<file path="src/rtl/pong_pkg.sv">
// rtl/pong_pkg.sv - shared screen geometry, paddle constants and plot FSM states
package pong_pkg;

    localparam int SCREEN_W = 320;
    localparam int SCREEN_H = 240;
    localparam int XW       = 9;
    localparam int YW       = 8;
    localparam int X_LEFT   = 0;
    localparam int X_RIGHT  = 310;
    localparam int Y_TOP    = 0;
    localparam int Y_BOTTOM = 230;
    localparam int STEP     = 10;

    typedef enum logic [1:0] {
        IDLE      = 2'd0,
        ERASE_REQ = 2'd1,
        UPDATE    = 2'd2,
        DRAW_REQ  = 2'd3
    } plot_state_t;

endpackage

</file>
<file path="src/rtl/upstate_ctrl_if.sv">
// rtl/upstate_ctrl_if.sv - paddle plot request/acknowledge bundle towards the plot engine
interface upstate_ctrl_if;
    import pong_pkg::*;

    logic          plot_req;
    logic          plot_ack;
    logic          plot_erase;
    logic [XW-1:0] x;
    logic [YW-1:0] y;

    modport master (output plot_req, output plot_erase, output x, output y, input plot_ack);
    modport slave  (input plot_req, input plot_erase, input x, input y, output plot_ack);

endinterface

</file>
<file path="src/rtl/upstate_ctrl.sv">
// rtl/upstate_ctrl.sv - moves a paddle up one step per request, erasing then redrawing it
module upstate_ctrl
    import pong_pkg::*;
#(
    parameter int STEP_PX  = STEP,
    parameter int Y_TOP_PX = Y_TOP,
    parameter int Y_RESET  = 110,
    parameter int X_R      = X_RIGHT,
    parameter int X_L      = X_LEFT
) (
    input  logic              clk,
    input  logic              resetn,
    input  logic              player,
    input  logic              move_up,
    input  logic [YW-1:0]     y_in,
    input  logic              load,
    upstate_ctrl_if.master    pif,
    output logic              at_top,
    output logic              busy
);

    localparam logic [XW-1:0] X_R_V   = XW'(X_R);
    localparam logic [XW-1:0] X_L_V   = XW'(X_L);
    localparam logic [YW-1:0] Y_RST_V = YW'(Y_RESET);
    localparam logic [YW-1:0] Y_TOP_V = YW'(Y_TOP_PX);
    localparam logic [8:0]    STEP9   = 9'(STEP_PX);
    localparam logic [8:0]    LIMIT9  = 9'(Y_TOP_PX + STEP_PX);

    plot_state_t   state;
    logic [YW-1:0] y_q;
    logic          req_q;
    logic          erase_q;
    logic          pending;
    logic [8:0]    y_ext;

    assign y_ext          = {1'b0, y_q};
    assign pif.x          = player ? X_R_V : X_L_V;
    assign pif.y          = y_q;
    assign pif.plot_req   = req_q;
    assign pif.plot_erase = erase_q;

    always_ff @(posedge clk) begin
        if (!resetn) begin
            state   <= IDLE;
            y_q     <= Y_RST_V;
            req_q   <= 1'b0;
            erase_q <= 1'b0;
            busy    <= 1'b0;
            pending <= 1'b0;
            at_top  <= 1'b0;
        end else begin
            // Deliberately lags y by one cycle so it reflects the committed position.
            at_top <= (y_q == Y_TOP_V);
            case (state)
                IDLE: begin
                    if (load) begin
                        y_q <= y_in;
                    end else if (move_up || pending) begin
                        pending <= 1'b0;
                        if (!at_top) begin
                            state   <= ERASE_REQ;
                            req_q   <= 1'b1;
                            erase_q <= 1'b1;
                            busy    <= 1'b1;
                        end
                    end
                end
                ERASE_REQ: begin
                    if (move_up) pending <= 1'b1;
                    if (pif.plot_ack) begin
                        state   <= UPDATE;
                        req_q   <= 1'b0;
                        erase_q <= 1'b0;
                    end
                end
                UPDATE: begin
                    if (move_up) pending <= 1'b1;
                    // Widened compare keeps the step from wrapping past the top.
                    y_q   <= (y_ext >= LIMIT9) ? YW'(y_ext - STEP9) : Y_TOP_V;
                    state <= DRAW_REQ;
                    req_q <= 1'b1;
                end
                DRAW_REQ: begin
                    if (move_up) pending <= 1'b1;
                    if (pif.plot_ack) begin
                        state <= IDLE;
                        req_q <= 1'b0;
                        busy  <= 1'b0;
                    end
                end
                default: state <= IDLE;
            endcase
        end
    end

endmodule
</file>
<file path="src/flat_wrapper.sv">
// flat-port wrapper written by rule: the top's interface ports become plain ports
module upstate_ctrl_flat import pong_pkg::*;
#(
    parameter int STEP_PX  = STEP,
    parameter int Y_TOP_PX = Y_TOP,
    parameter int Y_RESET  = 110,
    parameter int X_R      = X_RIGHT,
    parameter int X_L      = X_LEFT
)
  (clk, resetn, player, move_up, y_in, load, at_top, busy, pif_plot_req, pif_plot_erase, pif_x, pif_y, pif_plot_ack);
  upstate_ctrl_if pif_i ();
  input  logic clk;
  input  logic resetn;
  input  logic player;
  input  logic move_up;
  input  logic [YW-1:0] y_in;
  input  logic load;
  output logic at_top;
  output logic busy;
  output wire logic [$bits(pif_i.plot_req)-1:0] pif_plot_req;
  output wire logic [$bits(pif_i.plot_erase)-1:0] pif_plot_erase;
  output wire logic [$bits(pif_i.x)-1:0] pif_x;
  output wire logic [$bits(pif_i.y)-1:0] pif_y;
  input wire logic [$bits(pif_i.plot_ack)-1:0] pif_plot_ack;
  assign pif_plot_req = pif_i.plot_req;
  assign pif_plot_erase = pif_i.plot_erase;
  assign pif_x = pif_i.x;
  assign pif_y = pif_i.y;
  assign pif_i.plot_ack = pif_plot_ack;
  upstate_ctrl #(.STEP_PX(STEP_PX), .Y_TOP_PX(Y_TOP_PX), .Y_RESET(Y_RESET), .X_R(X_R), .X_L(X_L)) u_core (.clk(clk), .resetn(resetn), .player(player), .move_up(move_up), .y_in(y_in), .load(load), .pif(pif_i), .at_top(at_top), .busy(busy));
endmodule
</file>
<file path="config.mk">
export PLATFORM = asap7
export DESIGN_NAME = upstate_ctrl_flat
export DESIGN_NICKNAME = d
export VERILOG_FILES = /design/src/rtl/pong_pkg.sv /design/src/rtl/upstate_ctrl_if.sv /design/src/rtl/upstate_ctrl.sv /design/src/flat_wrapper.sv
export SDC_FILE = /design/constraint.sdc
export NUM_CORES = 1
export LEC_CHECK = 0
export BUFFER_PORTS_ARGS = -buffer_cell BUFx2_ASAP7_75t_R
export CORE_MARGIN = 1
export CORE_UTILIZATION = 32
export CORNER = TC
export CTS_BUF_LIST = BUFx8_ASAP7_75t_R
export DETAILED_ROUTE_END_ITERATION = 10
export PLACE_DENSITY = 0.54
export SLEW_MARGIN = 5
export SYNTH_ARGS = -nofsm -noshare
export SYNTH_HDL_FRONTEND = slang
export SYNTH_SLANG_ARGS = --single-unit
export TNS_END_PERCENT = 10
</file>
<file path="constraint.sdc">
# times in ps, capacitances in fF
create_clock -name clk -period 555 [get_ports clk]
set_clock_uncertainty 5 [all_clocks]
set_input_delay 55.5 -clock clk [delete_from_list [all_inputs] [get_ports clk]]
set_output_delay 55.5 -clock clk [all_outputs]
set_load 3 [all_outputs]
</file>
Word-level counts from Yosys, hierarchy flattened --
Index checks and enable logic that the tools add are counted.
Word-level totals: register bits after elaboration 15, input port bits 14, output and inout bits 21, word-level logic and storage cells 55
Cells by class: $add $sub $neg 1, order comparisons 1, eq/ne operators 11, mux-type cells 21, reduce and logical (&&, ||, !) cells 14
Operator list (number):
- 8-bit two-way mux | 2
- 8-bit case mux with 2 select lines | 1
- 5-bit AND reduction | 3
- 2-bit two-way mux | 5
- 2-bit != test (second input constant) | 5
- 9-bit two-way mux | 1
- 8-bit by 4-bit greater-or-equal comparator with 1-bit output (second input constant) | 1
- 8-bit zero test | 1
- 2-bit case mux with 4 select lines | 1
- 8-bit by 4-bit subtractor with 8-bit output (second input constant) | 1
- 1-bit two-way mux | 7
- 2-bit by 1-bit != test with 1-bit output (second input constant) | 3
- 1-bit case mux with 2 select lines | 3
- 2-bit nonzero test | 3
- 2-bit == test (second input constant) | 2
- 4-bit AND reduction | 1
- 1-bit case mux with 3 select lines | 1
- 3-bit AND reduction | 1
- 3-bit OR reduction | 1
- 2-bit by 1-bit == test with 1-bit output (second input constant) | 1
- 2-bit zero test | 1
- 2-bit AND reduction | 1
- 2-bit OR reduction | 1
- 1-bit logical OR | 1

Longest topological paths before layout --
Gate-level depths: netlist of run 1.
depth in word-level cells 4, mapped depth 5, mapped depth without buffers 4

Worst setup path after synthesis of run 1 --
No wires, ideal clock.
path type register to register, start point register u_core.y_q[6], in the netlist u_core.pif.y[6], end point register u_core.y_q[3], in the netlist u_core.pif.y[3], library setup time 20.7 ps, arrival time 199.0 ps, required time 529.3 ps, setup slack 330.2 ps, cell stages (with the launch flop) 5, path buffers 0, period minus slack after synthesis 224.8 ps, cell sequence DFFHQNx1 AND4x2 OR5x1 OA211x2 OAI21x1
On the way: word-level cells in the longest chain between the ends 3
Ends and longest elaborated chain:
- start, declared | line upstate_ctrl.sv:30 | logic [YW-1:0] y_q;
- start signal, assigned | line upstate_ctrl.sv:57 | y_q <= y_in;
- start signal, assigned | line upstate_ctrl.sv:79 | y_q <= (y_ext >= LIMIT9) ? YW'(y_ext - STEP9) : Y_TOP_V;
- 8-bit by 4-bit greater-or-equal comparator with 1-bit output | line upstate_ctrl.sv:79
- 8-bit two-way mux | line upstate_ctrl.sv:79
- 8-bit case mux with 2 select lines | line upstate_ctrl.sv:54 | case (state)
Every way passes these cells. A chain may end at the register's enable or synchronous reset.

Worst setup path after layout of run 1 --
start point register u_core.state[1], end point register u_core.y_q[6], in the netlist u_core.pif.y[6]
On the way: word-level cells in the longest chain between the ends 3, elaborated cells between the ends (all ways) 6, those cells by class eq/ne: 2; mux: 1; reduce/logical: 3
Ends and longest elaborated chain:
- start, declared | line upstate_ctrl.sv:29 | plot_state_t state;
- start signal, assigned | line upstate_ctrl.sv:44 | state <= IDLE;
- start signal, assigned | line upstate_ctrl.sv:61 | state <= ERASE_REQ;
- start signal, assigned | line upstate_ctrl.sv:71 | state <= UPDATE;
- 2-bit == test or 2-bit zero test (tied branches) | line upstate_ctrl.sv:54
- 2-bit nonzero test (no line) or 2-bit != test (tied branches)
- 2-bit AND reduction (no line)
Several ways; a longest one is shown, not always the timed one.

==> flow_summary.ini, run 1 <==
[synthesis]
yosys.area.top_type = DFFHQNx1
ys.flop_type = DFFHQNx1
ys_warn_count = 1
async_reset_ff_share_pct = 0
synth_seq_area_share_pct = 31.9
synthTopCellsByArea = DFFHQNx1 (32%), OA21x2 (11%), BUFx2 (6.8%), INVx1 (5.8%), OAI21x1 (5.5%)
yosysTopAreaCellShare_pct = 31.9
ys_ff_latch = 14
synth_area_per_cell_um2 = 0.115
synth_cell_types = 27
netlist_area_um2 = 12.8
syn_inst = 111

[sta]
hold_violations = 0
finalCritPeriodShare_pct = 48.7
post-route-min-period_ps = 270
max_freq_mhz = 3700
slew_viol_final = 0
relSlewSlack_pct = 71.6
finalSetupTns_ps = 0
report.final.setup_viol = 0
tightestPinTransition_ps = 90.9
rsz0062_at_grt = no

[final_layout]
finalNonFillerCells = 175
synthToLayoutAreaGrowth_pct = 22.6
antenna-diode-count = 0
num-nets-final = 144
multi_input_area_um2 = 6.84
design_area_um2 = 15.7
regArea_um2 = 4.08
drive_above_1_share_pct = 45.0
nFillCells = 207
utilization_pct = 40.4

[outcome]
status = complete, no violations

[power_and_ir_drop]
p_leak_nw = 13.3
power.density_nw_per_um2 = 6140
irDropWorstVdd_uv = 1740

[drt]
drtIter0Drc = 10
final_antenna_net_count = 0
via_per_inst = 5.81
drcViolationCount = 0
totalWireLength_um = 265
wl_m2_um = 113
wl_per_cell_um = 1.51
dr.pass1.iters = 2
dr_wl_m4_um = 34
num_vias = 1017
route.m3.wl_um = 106

[worst_setup_path]
cp.arrival_ps = 304
cp_slowest_stage_delay_ps = 88
rr_startpoint = u_core.state[1]$_SDFFE_PN0P_
worstPathCellList = INVx1 -> OA21x2 -> OA211x2 -> OR3x1
startpoint_type = flop
reg2reg_slack_ps = 285
regToRegEndpoint = u_core.pif.y[6]$_SDFFE_PN1P_
cp.required_ps = 589
critPathSlowestCell = DFFHQNx1
rr_worst_depth = 4
end_kind = flop
path_max_fanout = 12
cp-startpoint = u_core.state[1]$_SDFFE_PN0P_
crit_type = reg2reg
cp-endpoint = u_core.pif.y[6]$_SDFFE_PN1P_

[global_routing]
grt_pass1_wl_um = 432
grt_max_degree = 17
grt_pass1_vias = 963
gr-total-overflow = 0
track_usage_pct = 4.95

[floorplan]
die_w_um = 8.33
core_area_um2 = 38.9
die_area_um2 = 69.4
start_util_pct = 32.9
pin_count = 35
rows = 23
die_y_um = 8.33

[clocking]
cts.htree.levels = 1
cts_sinks = 14
clkLatencyLatePin_ps = 44
numCtsBuffers = 3
cts_resized = 0
ctsHoldBuffers = 0
cts_setup_buffers = 0
clk_pin_slew_ps = 13
clockBufferDepth = 2
cts_root_buffer = BUFx8
cts_tree = built

[place]
placed_cell_area_um2 = 15.0
place_inst = 171
numPortBuffers = 24
dp_hpwl_um = 204
gp_congestion = 0.480

[hold_path]
worstHoldPathType = in2reg

[run]
cap_violations = 0
## cells in the mapped netlist (2+ instances only)
cell type  number
OA21x2         14
OR3x1           3
AO21x1          6
OAI21x1         6
AOI211x1        3
AND4x1          4
AND3x1          5
NAND2x1         2
INVx1          17
AOI21x1         2
AND2x2          6
BUFx2          12
DFFHQNx1       14
OA211x2         4
## critical path: cells and delay by family (launching register included)
family                 cells  cell delay, ps
AOI/OAI and AO/OA          2              90
buffers and inverters      1              53
and+or+nand+nor            1              27
DFF                        1              88
## worst min-delay path by stage
stage	from	endpoint	slack (ps)	cells past startpoint
after floorplan	u_core.pif.y[0]$_SDFFE_PN0P_	u_core.at_top$_SDFF_PN0_	48	1
after global placement	u_core.pif.y[0]$_SDFFE_PN0P_	u_core.at_top$_SDFF_PN0_	50	1
after detailed placement	u_core.pif.y[0]$_SDFFE_PN0P_	u_core.at_top$_SDFF_PN0_	50	1
after CTS	y_in[2]	u_core.pif.y[2]$_SDFFE_PN1P_	31	3
after global routing	y_in[2]	u_core.pif.y[2]$_SDFFE_PN1P_	32	3
final	y_in[2]	u_core.pif.y[2]$_SDFFE_PN1P_	31	3
## power breakdown
part	total (W)	internal, W	switching, W
registers	0.0000376	0.0000339	0.00000377
logic	0.0000237	0.0000113	0.0000124
clock network	0.0000351	0.0000243	0.0000108
total	0.0000965	0.0000695	0.0000270
## per-stage QoR
step           hold slack (ps)  total power, W  setup slack (ps)
6_report                  30.6       0.0000965               285
5_1_grt                   32.0       0.0000991               275
4_1_cts                   30.6       0.0000970               287
3_5_place_dp              50.1       0.0000622               286
3_3_place_gp              50.4       0.0000622               291
2_1_floorplan             48.3       0.0000586               330
## metal layers
layer / vias to the layer above / track usage [%]
M1: 411 / -
M2: 529 / 11.7
M3: 56 / 8.40
M4: 15 / 2.72
M5: 6 / 1.59
M6: 0 / 0.0960
M7: - / 0
## cell usage in the layout (no fill, tap or decap), drive strengths merged
master / n
OR2: 1
OA22: 1
INV: 18
OA21: 14
AOI211: 3
OR4: 2
AND3: 5
NOR2: 1
AOI21: 2
TIELO: 4
AO21: 6
AND4: 5
NAND2: 2
OR3: 3
OAI21: 6
AO32: 1
DFFHQN: 14
BUF: 28
OR5: 1
AND2: 6
OA211: 4
AND5: 1
AO33: 1
## kinds of logic after synthesis
group,after synthesis,share of synthesized area (%)
DFF,14,31.9
other,1,0.341
and+or+nand+nor,27,19.9
AOI/OAI and AO/OA,38,33.4
buffers and inverters,31,14.4
## area by class of cell
type	instances	area share, %
flip-flops and latches	14	26.0
well taps	46	8.53
clock buffers	4	4.45
inverters	18	5.29
multi-input cells	65	43.5
repair buffers	24	11.1
tie cells	4	1.11
## sequential cells by signal (all words and copies together) (netlist names)
signal	count
u_core.at_top	1
u_core.pending	1
u_core.pif.y	8
u_core.pif.plot_erase	1
u_core.busy	1
u_core.state	2
No activity file was read; power rests on OpenSTA's default activity.
==> inputs of run 2 (changes only) <==
- clock period: 555 -> 250 ps (I/O delays scaled with it)
==> flow_summary.ini, run 2 (synthesized netlist as in run 1, its figures left out) <==
[outcome]
status = complete, no violations

[sta]
rsz0062_at_grt = no
setup_slack_ps = 32.4
slew_viol_final = 0
post-route-min-period_ps = 218
hold_violations = 0
finalCritPeriodShare_pct = 87.0
tightestPinTransition_ps = 69.5
relSlewSlack_pct = 78.3
report.final.setup_viol = 0
max_freq_mhz = 4600
finalSetupTns_ps = 0

[worst_setup_path]
regToRegEndpoint = u_core.pif.y[6]$_SDFFE_PN1P_
reg2reg_slack_ps = 32
cp.arrival_ps = 253
cp-endpoint = u_core.pif.y[6]$_SDFFE_PN1P_
path_max_fanout = 7
critPathSlowestCell = DFFHQNx1
rr_worst_depth = 4
rr_startpoint = u_core.pif.y[1]$_SDFFE_PN1P_
cp_slowest_stage_delay_ps = 72
worst-path-buf-inv = 0
path_delay_family = simple AND/OR/NAND/NOR gates
worstPathCellList = AO21x1 -> AND5x1 -> AOI211x1 -> OR3x1
crit_type = reg2reg
startpoint_type = flop
cp-startpoint = u_core.pif.y[1]$_SDFFE_PN1P_
cp.depth = 4
end_kind = flop
cp.required_ps = 285

[global_routing]
grt_pass1_wl_um = 459
track_usage_pct = 5.30
grt_pass1_vias = 1028
grt_max_degree = 17
gr-total-overflow = 0

[final_layout]
num-nets-final = 149
final_common_cell = BUFx2
synthToLayoutAreaGrowth_pct = 26.1
utilization_pct = 41.5
largest_reg_flops = 8
finalNonFillerCells = 180
antenna-diode-count = 0
final_cell_mix = BUFx2 (24), INVx1 (17), OA21x2 (14), DFFHQNx1 (14)
drive_above_1_share_pct = 47.0

[power_and_ir_drop]
p_seq_share_pct = 37.0
p_leak_nw = 14.1
clkPwrFrac_pct = 36.2
p_sw_share_pct = 28.2
power.total_w = 0.000218
power.internal_w = 0.000157
combPwrFrac_pct = 26.9
power.density_nw_per_um2 = 13500
p_sw_w = 0.0000616
irDropWorstVdd_uv = 3200

[place]
dp_slack_ps = 30.9
gp_congestion = 0.480
place_inst = 176
dp_hpwl_um = 215
numPortBuffers = 24

[clocking]
cts_root_buffer = BUFx8
ctsHoldBuffers = 0
clk_pin_slew_ps = 13
cts_setup_buffers = 0
cts_tree = built
cts.htree.levels = 1
clockBufferDepth = 2
clkLatencyLatePin_ps = 44
cts_sinks = 14
cts_resized = 0
numCtsBuffers = 3

[drt]
num_vias = 1062
final_antenna_net_count = 0
totalWireLength_um = 281
drtIter0Drc = 22
wl_per_cell_um = 1.56
drcViolationCount = 0
dr.pass1.iters = 2
via_per_inst = 5.90

[floorplan]
die_w_um = 8.33
core_area_um2 = 38.9
die_y_um = 8.33
start_util_pct = 32.9
pin_count = 35
die_area_um2 = 69.4
rows = 23

[hold_path]
worstHoldPathType = in2reg
worstHoldStart = y_in[7]

[run]
cap_violations = 0
## run 2: cell types whose count changed in the layout (fill, tap and decap cells not counted)
cell and change:
BUFx3 +5
## run 2: metal layers
layer / vias to the layer above / routed length (um) / share of wire [%] / GRT usage, %
M5: 6 / 9 / 3.2 / 1.91
M2: 575 / 118 / 42 / 11.6
M6: 0 / 0 / 0 / 0.0960
M7: - / 0 / 0 / 0
M4: 12 / 31 / 11 / 2.90
M1: 421 / - / - / -
M3: 48 / 122 / 43 / 9.62
## run 2: area by class of cell
class,instances,area [um2]
tap,46,1.34
timing repair buffer,29,2.19
tie,4,0.175
fill,224,22.7
multi-input combinational,65,6.84
sequential,14,4.08
inverter,18,0.831
clock buffer,4,0.700
## run 2: power groups by stage
stage | Sequential, W | Combinational (W) | Clock, W
global placement | 0.0000826 | 0.0000588 | 0
finish | 0.0000807 | 0.0000586 | 0.0000789
global route | 0.0000812 | 0.0000616 | 0.0000815
floorplan | 0.0000823 | 0.0000477 | 0
CTS | 0.0000808 | 0.0000590 | 0.0000794
detailed placement | 0.0000826 | 0.0000587 | 0
## run 2: worst min path at each step
stage / endpoint / cells after the start / slack (ps)
global placement: pif_x[2] / 0 / 45
finish: u_core.pif.y[7]$_SDFFE_PN0P_ / 2 / 0.3
detailed placement: pif_x[2] / 0 / 45
global route: u_core.pif.y[7]$_SDFFE_PN0P_ / 2 / 0.6
CTS: u_core.pif.y[7]$_SDFFE_PN0P_ / 2 / 0.2
floorplan: u_core.at_top$_SDFF_PN0_ / 1 / 23
## run 2: through the flow
stage	hold slack (ps)	instance area, um2
after floorplan	22.8	12.9
after global placement	45.2	15.5
after detailed placement	45.2	15.5
after CTS	0.219	16.2
after global routing	0.582	16.2
final	0.325	16.2
